===== config.mk =====
export PLATFORM = asap7
export DESIGN_NAME = seg7_scan
export DESIGN_NICKNAME = d
export VERILOG_FILES = /design/src/rtl/seg7_scan_pkg.sv /design/src/rtl/seg7_decode.sv /design/src/rtl/seg7_scan.sv
export SDC_FILE = /design/constraint.sdc
export NUM_CORES = 1
export LEC_CHECK = 0
export BUFFER_PORTS_ARGS = -buffer_cell BUFx2_ASAP7_75t_R
export CAP_MARGIN = 20
export CORE_UTILIZATION = 45
export CORNER = WC
export CTS_CLUSTER_DIAMETER = 10
export DETAILED_ROUTE_END_ITERATION = 8
export GPL_ROUTABILITY_DRIVEN = 0
export PLACE_DENSITY = 0.64
export SYNTH_ARGS = -nofsm -noshare
export SYNTH_HDL_FRONTEND = slang
export SYNTH_HIERARCHICAL = 1
export SYNTH_MINIMUM_KEEP_SIZE = 0
export SYNTH_SLANG_ARGS = --single-unit
export TNS_END_PERCENT = 100

===== constraint.sdc =====
# times in ps, capacitances in fF
create_clock -name clk_in -period 980 [get_ports clk_in]
set_input_delay 98 -clock clk_in [delete_from_list [all_inputs] [get_ports clk_in]]
set_output_delay 98 -clock clk_in [all_outputs]
set_load 5 [all_outputs]

===== src/rtl/seg7_scan_pkg.sv =====
// Shared types and constants for the multiplexed seven-segment scanner.
package seg7_scan_pkg;

  typedef enum logic [1:0] {
    IDLE  = 2'd0,
    BLANK = 2'd1,
    DRIVE = 2'd2
  } state_t;

  // Register stages before the edge-detect delay stage.
  localparam int unsigned SYNC_DEPTH = 2;

  // Active-high {g,f,e,d,c,b,a} patterns for hex digits 0..F.
  localparam logic [6:0] SEG_PATTERNS [16] = '{
    7'h3F, 7'h06, 7'h5B, 7'h4F, 7'h66, 7'h6D, 7'h7D, 7'h07,
    7'h7F, 7'h6F, 7'h77, 7'h7C, 7'h39, 7'h5E, 7'h79, 7'h71
  };

endpackage


===== src/rtl/seg7_decode.sv =====
// Combinational hex nibble to active-high segment pattern.
module seg7_decode
  import seg7_scan_pkg::*;
(
  input  logic [3:0] nibble,
  output logic [6:0] pattern
);

  always_comb begin
    pattern = SEG_PATTERNS[nibble];
  end

endmodule


===== src/rtl/seg7_scan.sv =====
// Multiplexed seven-segment driver stepped by a synchronised divided clock,
// with guard blanking, per-frame value latch and leading-zero blanking.
module seg7_scan
  import seg7_scan_pkg::*;
#(
  parameter int unsigned DIGITS     = 4,
  parameter int unsigned GUARD      = 2,
  parameter bit          BLANK_LZ   = 1'b1,
  parameter bit          ACTIVE_LOW = 1'b1
) (
  input  logic                  clk_in,
  input  logic                  rst,
  input  logic                  scan_clk,
  input  logic [4*DIGITS-1:0]   value,
  input  logic [DIGITS-1:0]     dp,
  output logic [6:0]            seg,
  output logic                  dp_out,
  output logic [DIGITS-1:0]     an,
  output logic                  frame_done
);

  localparam int unsigned IW = $clog2(DIGITS);
  localparam int unsigned CW = (GUARD > 1) ? $clog2(GUARD) : 1;
  localparam logic [IW-1:0]     LAST    = IW'(DIGITS - 1);
  localparam logic [6:0]        SEG_OFF = {7{ACTIVE_LOW}};
  localparam logic [DIGITS-1:0] AN_OFF  = {DIGITS{ACTIVE_LOW}};

  state_t                state;
  logic [SYNC_DEPTH:0]   sync;
  logic                  step;
  logic [CW-1:0]         cnt;
  logic [IW-1:0]         idx;
  logic [4*DIGITS-1:0]   shadow;
  logic [DIGITS-1:0]     dp_sh;

  logic                  wrap;
  logic [IW-1:0]         next_idx;
  logic [4*DIGITS-1:0]   next_shadow;
  logic [DIGITS-1:0]     next_dp;
  logic [3:0]            nibble;
  logic [6:0]            pattern;
  logic [DIGITS-1:0]     onehot;
  logic                  zero_run;
  logic                  lz;

  // Display values are computed from the post-advance index and frame so the
  // outputs can be registered on the same edge that enters DRIVE.
  always_comb begin
    wrap        = (idx == LAST);
    next_idx    = wrap ? '0 : idx + 1'b1;
    next_shadow = wrap ? value : shadow;
    next_dp     = wrap ? dp : dp_sh;
    nibble      = next_shadow[4*next_idx +: 4];
    onehot      = '0;
    onehot[next_idx] = 1'b1;
    zero_run    = 1'b1;
    lz          = 1'b0;
    for (int unsigned i = DIGITS - 1; i > 0; i--) begin
      zero_run = zero_run & (next_shadow[4*i +: 4] == 4'h0);
      if (BLANK_LZ && (i == 32'(next_idx))) lz = zero_run;
    end
  end

  seg7_decode u_decode (
    .nibble  (nibble),
    .pattern (pattern)
  );

  always_ff @(posedge clk_in) begin
    if (!rst) begin
      sync       <= '0;
      step       <= 1'b0;
      state      <= IDLE;
      cnt        <= '0;
      idx        <= LAST;
      shadow     <= '0;
      dp_sh      <= '0;
      an         <= AN_OFF;
      seg        <= SEG_OFF;
      dp_out     <= ACTIVE_LOW;
      frame_done <= 1'b0;
    end else begin
      sync       <= {sync[SYNC_DEPTH-1:0], scan_clk};
      step       <= sync[SYNC_DEPTH-1] & ~sync[SYNC_DEPTH];
      frame_done <= 1'b0;
      case (state)
        IDLE, DRIVE: begin
          if (step) begin
            state  <= BLANK;
            cnt    <= '0;
            an     <= AN_OFF;
            seg    <= SEG_OFF;
            dp_out <= ACTIVE_LOW;
          end
        end
        BLANK: begin
          // Steps seen here are intentionally ignored.
          if (cnt == CW'(GUARD - 1)) begin
            state      <= DRIVE;
            idx        <= next_idx;
            shadow     <= next_shadow;
            dp_sh      <= next_dp;
            an         <= onehot ^ AN_OFF;
            seg        <= lz ? SEG_OFF : (pattern ^ SEG_OFF);
            dp_out     <= next_dp[next_idx] ^ ACTIVE_LOW;
            frame_done <= (next_idx == LAST);
          end else begin
            cnt <= cnt + 1'b1;
          end
        end
        default: state <= IDLE;
      endcase
    end
  end

endmodule

Yosys cells after proc, flatten, opt, wreduce, memory -nomap -nowiden
Memory sizes are Yosys's and may differ from the RTL's.
Index checks and enable logic that the tools add are counted.
Operators by class
  shift-type cells: 1
  reductions and logical operators: 12
  bitwise gates (word level): 8
  add/sub/neg operators: 2
  muxes and demuxes: 28
  order comparisons: 3
  eq/ne operators: 9
Operators by type and width (count)
  $mux W7: 5
  $mux W16: 1
  $shiftx A16 B5 Y4: 1
  $pmux W7 S2: 1
  $logic_not A4 Y1: 3
  $mux W4: 3
  $mux W1: 9
  $pmux W4 S2: 1
  $not A7 Y7: 1
  $eq A2 B2 Y1 const B: 3
  $mux W2: 3
  $reduce_and A2 Y1: 3
  $reduce_and A3 Y1: 2
  $ge A5 B5 Y1 const B: 1
  $not A4 Y5: 1
  $eq A2 B2 Y1 const A: 2
  $ne A2 B2 Y1 const B: 2
  $not A4 Y4: 1
  $pmux W1 S2: 2
  $pmux W2 S2: 1
  $and A1 B1 Y1: 3
  $lt A2 B3 Y1 const B: 1
  $add A2 B1 Y2 const B: 1
  $bmux W1 S2: 1
  10 further kinds: 11
Storage, ports and cells
  output and inout bits: 13
  register bits: 42
  input bits: 23
  memories kept: 1
  memory bits (read-only): 112
Memory list
  (name not given): words 16, width 7, read ports 1, clocked after Yosys merged registers in 0, write ports 0, RTL line seg7_decode.sv:10  | pattern = SEG_PATTERNS[nibble];

Longest topological paths before layout
Gate-level depths: netlist (run 1).
  depth after elaboration: 11
  mapped depth: 12
  mapped depth without buffers: 9

Modules after synthesis
The synthesis (run 1) kept the hierarchy.
By module, submodules not included
  seg7_scan: times used 1, area an instance 26.550 sq um, cells each 207
  seg7_decode: times used 1, area an instance 3.630 sq um, cells each 36

Worst setup path before layout (run 1)
Ideal clock, no wire load.
  path kind: register -> register
  start: reg idx[1]
  end: reg seg[0]
  library setup time: 30.0 ps
  setup slack: 442.7 ps
  clock period less this slack: 537.3 ps
  stages on the path, launching flop included: 12
  arrival: 507.3 ps
  cells stage by stage: DFFHQNx1 -> BUFx3 -> INVx2 -> BUFx2 -> OA211x2 -> AOI21x1 -> INVx1 -> OR3x1 -> OA211x2 -> BUFx3 -> AND4x1 -> OAI21x1
On the way
  word-level cells in the longest chain between the ends: 11
RTL lines
  from (decl): RTL line seg7_scan.sv:32  | logic [IW-1:0] idx;
  from (signal assigned): RTL line seg7_scan.sv:100  | idx <= next_idx;
  $add A2 B1 Y2 or $eq A2 B2 Y1 (tied branches): RTL line seg7_scan.sv:50, seg7_scan.sv:49
  $mux W2 or $mux W16 (tied branches): RTL line seg7_scan.sv:50, seg7_scan.sv:51
  $shiftx A16 B5 Y4 *: RTL line seg7_scan.sv:53  | nibble = next_shadow[4*next_idx +: 4];
  named net nibble[1]: RTL line seg7_scan.sv:40  | logic [3:0] nibble;
  $not A4 Y5 (not written as such) *: RTL line seg7_decode.sv:10
  $mem_v2 Z16 W7 *
  $mux W7 (not written as such) * (2 in a row): RTL line seg7_decode.sv:10
  named net pattern[0]: RTL line seg7_scan.sv:41  | logic [6:0] pattern;
  $not A7 Y7 (no source line) *
  $mux W7 *: RTL line seg7_scan.sv:104  | seg <= lz ? SEG_OFF : (pattern ^ SEG_OFF);
  $mux W7 *: RTL line seg7_scan.sv:98  | if (cnt == CW'(GUARD - 1)) begin
  $pmux W7 S2 *: RTL line seg7_scan.sv:86  | case (state)
  to (signal assigned): RTL line seg7_scan.sv:104
  to (decl): RTL line seg7_scan.sv:16  | output logic [6:0] seg,
Mark *: on every way through the listed nets, which the timed path passes. The rest lies on a longest branch. The select of a mux whose other input is x is not followed.
A chain may end at the register's enable or synchronous reset.

Worst setup path in the final report (run 1)
Same ends and word-level chain as after synthesis.

==> results of run 1 <==
## worst max-delay path: stages (launching register included)
cell      delay, ps
DFFHQNx1        129
INVx2            80
NAND2x1          24
OA211x2          57
AOI21x1          69
INVx1            64
OR4x1            66
OA211x2          57
AND4x1           28
OAI21x1          18
## power by group
part           leakage, µW  switching [µW]  internal, µW
sequential           0.105           0.212          35.3
combinational        0.284            3.41          3.35
clock               0.0210            12.8          16.1
total                0.410            16.4          54.7
## cell families after synthesis
logic type | share of synthesized area
AO/OA/AOI/OAI | 0.2155
XOR/XNOR | 0.01063
adder cells (fa/ha/maj) | 0.004348
buffers and inverters | 0.1556
flip-flops | 0.3575
AND/OR/NAND/NOR | 0.2565
## Yosys cell counts
master,instances
INVx1,22
AND2x2,10
AND5x1,3
AO21x1,12
OAI21x1,8
BUFx6f,6
MAJx2,1
NOR2x1,1
NAND2x1,32
AND4x1,10
XNOR2x2,1
DFFHQNx1,37
INVx2,3
BUFx12f,2
BUFx3,18
AOI21x1,6
OA21x2,4
XOR2x2,1
OA211x2,28
OA22x2,1
OR2x2,4
BUFx2,8
OR3x1,9
AND3x1,11
OR4x1,5
## final timing paths
| check | endpoint | depth (start not counted) | slack (ps) |
|---|---|---|---|
| max | seg[0] | 9 | 360 |
| min | sync[0] | 2 | 36 |
| max reg2reg | seg[0] | 9 | 360 |
| min reg2reg | sync[1] | 1 | 71 |
## layout make-up
| cell class | count | area, µm² |
|---|---|---|
| timing repair buffer | 35 | 2.552 |
| tap | 60 | 1.750 |
| clock buffer | 7 | 1.006 |
| multi-input combinational | 147 | 14.70 |
| clock inverter | 1 | 0.1166 |
| inverter | 25 | 1.137 |
| fill | 349 | 34.00 |
| sequential | 37 | 10.79 |
## sequential cells by signal, summed over array words and instances, names as in the netlist, 2 cells and up
signal  flops
idx         2
an          4
sync        3
state       2
dp_sh       3
seg         7
shadow     12
## per-stage QoR
step           cell area (µm²)  cells
6_report                 32.05    312
5_1_grt                  32.05    312
4_1_cts                  32.05    312
3_5_place_dp             30.92    304
3_3_place_gp             30.92    304
2_1_floorplan            30.18    243
## layer usage
layer	part of all wire	up-vias	track usage	wire, µm
M1	-	833	-	-
M2	0.41	1033	0.1300	195
M3	0.47	83	0.1189	222
M4	0.082	25	0.02944	39
M5	0.042	0	0.02393	20
M6	0	0	0	0
M7	0	-	0	0
==> results.json, run 1 <==
{
  "crit_start": "idx[1]",
  "grt_usage": 0.06168,
  "ys_ff_latch": 37,
  "final_common_cell": "BUFx2",
  "holdBufCountCts": 0,
  "route.detailed.drc": 0,
  "diodes": 0,
  "fin_crit_ps": 620.2,
  "outcome": "completed",
  "syn_inst": 243,
  "cp.required_ps": 1038,
  "nets": 274,
  "p_leak_uw": 0.4102,
  "vias_per_cell": 6.327,
  "most-common-layout-cells": "BUFx2, DFFHQNx1, NAND2x1",
  "cts_made_buffers": 5,
  "grt_pass1_wl_um": 819,
  "die-area_um2": 103.8,
  "dpl.hpwl_um": 348.9,
  "startpoint_type": "flop",
  "cts_root_buf": "BUFx2",
  "yosysWarnings": 33,
  "grt_overflow": 0,
  "syn_nets": 266,
  "cts_tree": "done",
  "post-cts-setup-buffer-count": 0,
  "final.setup.worst_slack_ps": 359.8,
  "post-route-util": 0.4852,
  "clkLatencyLatePin_ps": 81,
  "slew_violations": 0,
  "drtAntennaViolNets": 0,
  "htreeDepth": 2,
  "ir_drop_uv": 703.9,
  "p_per_area_nw_per_um2": 2232,
  "syn-cell-area_um2": 30.18,
  "dieHeight_um": 10.19,
  "drv_cap": 0,
  "cts.path.max_buffers": 2,
  "synth.largest_area_cell": "DFFHQNx1",
  "wl_per_cell_um": 1.529,
  "whs_ps": 36.44,
  "worstPathArrival_ps": 679,
  "worst-setup-path-type": "flop to flop",
  "grt_pass1_vias": 1923,
  "ioPinCount": 36,
  "clk_pin_slew_ps": 58,
  "finalHoldViolations": 0,
  "synth_top_area_share": 0.3575,
  "routed_wl_um": 477,
  "worst_slew_margin_rel": 0.3523,
  "drt-pass1-iter-count": 3,
  "setup_viol": 0,
  "syn_avg_cell_area_um2": 0.1242,
  "power_uw": 71.52,
  "grt_start_max_net_pins": 34,
  "drtIter0Drc": 78,
  "synth.area.top_cells": "DFFHQNx1, OA211x2, NAND2x1",
  "ys_seq_area_frac": 0.3575,
  "max_freq_ghz": 1.612,
  "initial_core_util": 0.4570,
  "io_buffers": 35,
  "worstMarginPinSlew_ps": 207.2,
  "drive_gt1_frac": 0.3810,
  "vias": 1974,
  "numClockSinks": 37,
  "num_rows": 30,
  "worst_hold_startpoint": "scan_clk",
  "fin_tns_setup_ps": 0,
  "hp-class": "input pin to flop",
  "rsz0062_at_grt": "no",
  "rr_startpoint": "idx[1]",
  "coreArea_um2": 66.05,
  "ys_types": 25,
  "areaGrowthSynthToFinish_pct": 6.182,
  "finClkSkew_ps": 8.442,
  "die_x_um": 10.19,
  "cts_resized": 0,
  "pre_cts_slack_ps": 371.4,
  "period_share": 0.6329,
  "path_max_fanout": 19,
  "endpoint_kind": "flop"
}
(Power assumes the default switching activity.)
==> run 2, diff against run 1 <==
--- a/config.mk
+++ b/config.mk
@@ -12,7 +12,7 @@
 export CTS_CLUSTER_DIAMETER = 10
 export DETAILED_ROUTE_END_ITERATION = 8
 export GPL_ROUTABILITY_DRIVEN = 0
-export PLACE_DENSITY = 0.64
+export PLACE_DENSITY = 0.67
 export SYNTH_ARGS = -nofsm -noshare
 export SYNTH_HDL_FRONTEND = slang
 export SYNTH_HIERARCHICAL = 1
==> constraint.sdc (replaced) <==
# times in ps, capacitances in fF
create_clock -name clk_in -period 540 [get_ports clk_in]
set_input_delay 54 -clock clk_in [delete_from_list [all_inputs] [get_ports clk_in]]
set_output_delay 54 -clock clk_in [all_outputs]
set_load 5 [all_outputs]
==> results.json, run 2 (synthesis results as in run 1) <==
{
  "finalHoldViolations": 0,
  "endpoint_kind": "flop",
  "wl_per_cell_um": 1.509,
  "dpl.hpwl_um": 353.4,
  "vias_per_cell": 6.322,
  "max_freq_ghz": 1.996,
  "period_share": 0.9278,
  "fin_tns_setup_ps": 0,
  "drv_cap": 0,
  "cp.required_ps": 617,
  "grt_overflow": 0,
  "ir_drop_uv": 1142,
  "areaGrowthSynthToFinish_pct": 8.163,
  "crit_start": "idx[1]",
  "io_buffers": 35,
  "slowest_delay_ps": 95,
  "drive_gt1_frac": 0.4038,
  "slew_violations": 0,
  "clk_pin_slew_ps": 61,
  "coreArea_um2": 66.05,
  "num_rows": 30,
  "grt_start_max_net_pins": 34,
  "worstPathArrival_ps": 578,
  "r2r_setup_slack_ps": 39,
  "cpMaxStageDelayCell": "DFFHQNx1",
  "power_uw": 130.3,
  "ioPinCount": 36,
  "drt-pass1-iter-count": 3,
  "final_common_cell": "BUFx2",
  "grt_usage": 0.06251,
  "cp_cell_sequence": "INVx2 -> BUFx2 -> AO21x1 -> AOI21x1 -> BUFx2 -> NAND2x1 -> OA211x2 -> AOI21x1 -> AND4x1 -> OAI21x1",
  "nets": 282,
  "grt_pass1_wl_um": 831,
  "post-route-util": 0.4943,
  "die_x_um": 10.19,
  "p_per_area_nw_per_um2": 3991,
  "path_max_fanout": 14,
  "seq_area_um2": 10.79,
  "routed_wl_um": 483,
  "worstReg2RegEnd": "seg[4]",
  "grt_pass1_vias": 1903,
  "vias": 2023,
  "worstMarginPinSlew_ps": 201.8,
  "cts_made_buffers": 5,
  "regMostFlops": "shadow",
  "largestRegisters": "shadow (12), seg (7), an (4)",
  "cts_tree": "done",
  "initial_core_util": 0.4570,
  "drtAntennaViolNets": 0,
  "rr_startpoint": "idx[1]",
  "nFillCells": 357,
  "die-area_um2": 103.8,
  "p_leak_uw": 0.4219,
  "fin_crit_ps": 501.0,
  "dieHeight_um": 10.19,
  "critPathCapture": "seg[4]",
  "rsz0062_at_grt": "no",
  "finClkSkew_ps": 8.345,
  "worst_slew_margin_rel": 0.3693,
  "setup_viol": 0,
  "route.detailed.drc": 0,
  "cts.path.max_buffers": 2,
  "most-common-layout-cells": "BUFx2, DFFHQNx1, NAND2x1",
  "cts_root_buf": "BUFx2",
  "drtIter0Drc": 33,
  "outcome": "completed",
  "hp-class": "input pin to flop",
  "htreeDepth": 2,
  "largest_register_ffs": 12,
  "startpoint_type": "flop",
  "multi_input_area_um2": 14.70,
  "reg2regPathDepth": 10,
  "clkLatencyLatePin_ps": 81,
  "numClockSinks": 37,
  "worst-setup-path-type": "flop to flop",
  "diodes": 0
}
[run 2: changes by cell type in the layout (fill, tap and decap cells not counted), sizes merged]
| cell | previous run | this run |
|---|---|---|
| BUF | 42 | 50 |
[run 2: worst min path at each step]
stage / startpoint / slack [ps] / to / cells past startpoint
6_report: value[5] / 11 / shadow[5] / 2
5_1_grt: value[12] / 4 / shadow[12] / 2
4_1_cts: value[5] / 9 / shadow[5] / 2
3_5_place_dp: sync[0] / 75 / sync[1] / 1
3_3_place_gp: sync[0] / 73 / sync[1] / 1
2_1_floorplan: scan_clk / 64 / sync[0] / 1
[run 2: layout make-up]
class                   count  share of cell area
clock inverters             1            0.003573
inverters                  25             0.03528
flip-flops and latches     37              0.3305
multi-input cells         147              0.4502
repair buffers             43             0.09603
clock buffers               7             0.03082
well taps                  60             0.05360
[run 2: worst max-delay path: cells and delay by family, from the launching register on]
| family | cells | cell delay, ps |
|---|---|---|
| DFF | 1 | 95 |
| buffers and inverters | 3 | 154 |
| and+or+nand+nor | 2 | 67 |
| AOI/OAI and AO/OA | 5 | 178 |
[run 2: routing by layer]
metal  vias to the layer above  track usage  wire, µm
M6                           0            0         0
M3                          78       0.1214       229
M2                        1074       0.1350       198
M4                          22      0.02500        33
M1                         849            -         -
M7                           -            0         0
M5                           0      0.02435        20
[run 2: report_power, final]
| group | total (µW) | internal [µW] | switching [µW] |
|---|---|---|---|
| Sequential | 64.5 | 64.0 | 0.358 |
| Combinational | 13.0 | 6.38 | 6.36 |
| Clock | 52.8 | 29.2 | 23.5 |
| Total | 130 | 99.6 | 30.2 |
[run 2: stage by stage]
step / area (µm²) / setup slack [ps] / hold slack [ps] / std cells
after floorplan: 30.18 / 2.694 / 63.63 / 243
after global placement: 31.43 / 37.88 / 72.77 / 311
after detailed placement: 31.43 / 28.49 / 75.01 / 311
after CTS: 32.63 / 16.90 / 9.190 / 320
after global routing: 32.64 / 17.05 / 3.781 / 320
final: 32.64 / 39.00 / 11.39 / 320
[run 2: timing repair]
item | CTS | global route
resized for setup | 0 | 1
setup buffers | 0 | 0
hold endpoints to repair | 1 | 0
endpoints found under the setup margin | 0 | 1
hold buffers | 1 | 0
==> run 3, diff against run 2 <==
--- a/config.mk
+++ b/config.mk
@@ -7,6 +7,7 @@
 export LEC_CHECK = 0
 export BUFFER_PORTS_ARGS = -buffer_cell BUFx2_ASAP7_75t_R
 export CAP_MARGIN = 20
+export CORE_ASPECT_RATIO = 1.25
 export CORE_UTILIZATION = 45
 export CORNER = WC
 export CTS_CLUSTER_DIAMETER = 10
==> results.json, run 3 (synthesis results as in run 1) <==
{
  "drive_gt1_frac": 0.4000,
  "p_leak_uw": 0.4180,
  "r2r_setup_slack_ps": 32,
  "finalHoldViolations": 0,
  "vias": 1999,
  "grt_start_max_net_pins": 34,
  "grt_usage": 0.06030,
  "combPwrFrac": 0.107,
  "grt_pass1_wl_um": 823,
  "clk_pin_slew_ps": 54,
  "outcome": "completed",
  "largest_register_ffs": 12,
  "cts_tree": "done",
  "final_common_cell": "BUFx2",
  "pwr-share-seq": 0.525,
  "post-cts-setup-buffer-count": 0,
  "num_rows": 33,
  "cp.required_ps": 594,
  "cts_made_buffers": 5,
  "nFillCells": 369,
  "wl_per_cell_um": 1.494,
  "nets": 283,
  "coreArea_um2": 64.95,
  "drt-pass1-iter-count": 2,
  "dieHeight_um": 11.16,
  "path_max_fanout": 14,
  "initial_core_util": 0.4647,
  "ir_drop_uv": 973.7,
  "regMostFlops": "shadow",
  "largestRegisters": "shadow (12), seg (7), an (4)",
  "route.detailed.drc": 0,
  "finish.instance_area_um2": 32.67,
  "slew_violations": 0,
  "p_per_area_nw_per_um2": 3758,
  "slowest_delay_ps": 95,
  "cpMaxStageDelayCell": "DFFHQNx1",
  "io_buffers": 35,
  "worstPathArrival_ps": 562,
  "clkPwrFrac": 0.369,
  "rr_startpoint": "idx[1]",
  "endpoint_kind": "flop",
  "max_freq_ghz": 1.969,
  "post_dp_cell_area_um2": 31.68,
  "drtIter0Drc": 56,
  "seq_area_um2": 10.79,
  "p_sw_uw": 27.41,
  "drtAntennaViolNets": 0,
  "die_x_um": 9.324,
  "worstReg2RegEnd": "seg[0]",
  "power.share.switching": 0.2233,
  "grt_overflow": 0,
  "critPathMostFrequentCell": "OA211x2",
  "htreeDepth": 2,
  "worst-setup-path-type": "flop to flop",
  "reg2regPathDepth": 9,
  "p_int_uw": 94.96,
  "period_share": 0.9405,
  "hold_path_end": "shadow[4]",
  "cp_cell_sequence": "INVx2 -> NAND2x1 -> OA211x2 -> AOI21x1 -> INVx1 -> OR4x1 -> OA211x2 -> AND4x1 -> OAI21x1",
  "fin_tns_setup_ps": 0,
  "grt_pass1_vias": 1948,
  "dpl.hpwl_um": 368,
  "power_uw": 122.8,
  "cts_root_buf": "BUFx2",
  "cts.path.max_buffers": 2,
  "die-area_um2": 104.0,
  "most-common-layout-cells": "BUFx2, DFFHQNx1, NAND2x1",
  "numClockSinks": 37,
  "drv_cap": 0,
  "vias_per_cell": 6.132,
  "hp-class": "input pin to flop",
  "path_buf_inv": 2,
  "rsz0062_at_grt": "no",
  "whs_path_depth": 2,
  "ioPinCount": 36,
  "startpoint_type": "flop",
  "areaGrowthSynthToFinish_pct": 8.260,
  "fin_crit_ps": 507.9,
  "clkLatencyLatePin_ps": 78,
  "worst_slew_margin_rel": 0.3625,
  "finClkSkew_ps": 7.580,
  "multi_input_area_um2": 14.70,
  "diodes": 0,
  "setup_viol": 0,
  "worst_hold_startpoint": "value[4]",
  "worstMarginPinSlew_ps": 204.0,
  "critPathTopFamily": "compound AO/OA/AOI/OAI gates",
  "routed_wl_um": 487
}
==> run 3: through the flow <==
step / hold slack [ps] / utilization / instances / worst slack, ps
2_1_floorplan: 63.63 / - / 243 / 2.694
3_3_place_gp: 72.18 / 0.4878 / 318 / 55.55
3_5_place_dp: 72.98 / 0.4878 / 318 / 48.57
4_1_cts: 13.34 / 0.5030 / 326 / 34.48
5_1_grt: 8.632 / 0.5030 / 326 / 13.27
6_report: 16.03 / 0.5030 / 326 / 32.14
==> run 3: power by group through the flow <==
stage | Sequential [µW] | Clock [µW] | Combinational (µW)
2_1_floorplan | 67.2 | 0 | 11.4
3_3_place_gp | 67.2 | 0 | 13.0
3_5_place_dp | 67.2 | 0 | 13.0
4_1_cts | 64.4 | 45.8 | 13.1
5_1_grt | 64.5 | 47.8 | 13.8
6_report | 64.4 | 45.3 | 13.1
==> run 3: routing by layer <==
layer  share of wire  routed length, µm  up-vias  track usage
M1                 -                  -      850            -
M2              0.40                193     1052       0.1242
M3              0.50                242       77       0.1233
M4             0.072                 35       20      0.02713
M5             0.033                 16        0      0.01882
M6                 0                  0        0            0
M7                 0                  0        -            0
==> run 3: layout make-up <==
type / count / share of cell area
clock buffer: 7 / 0.02811
tap: 66 / 0.05890
sequential: 37 / 0.3302
timing repair buffer: 44 / 0.09817
inverter: 25 / 0.03481
multi-input combinational: 147 / 0.4498
==> run 3: worst max-delay path by stage <==
stage	from	cells after the start	end
floorplan	idx[1]	11	seg[0]
global placement	idx[1]	9	seg[0]
detailed placement	idx[1]	9	seg[0]
CTS	idx[1]	9	seg[0]
global route	idx[1]	9	seg[0]
finish	idx[1]	9	seg[0]
==> run 3: repair_timing <==
item	in CTS	in global routing
resized for setup	0	0
hold buffers	1	0
hold endpoints to repair	1	0
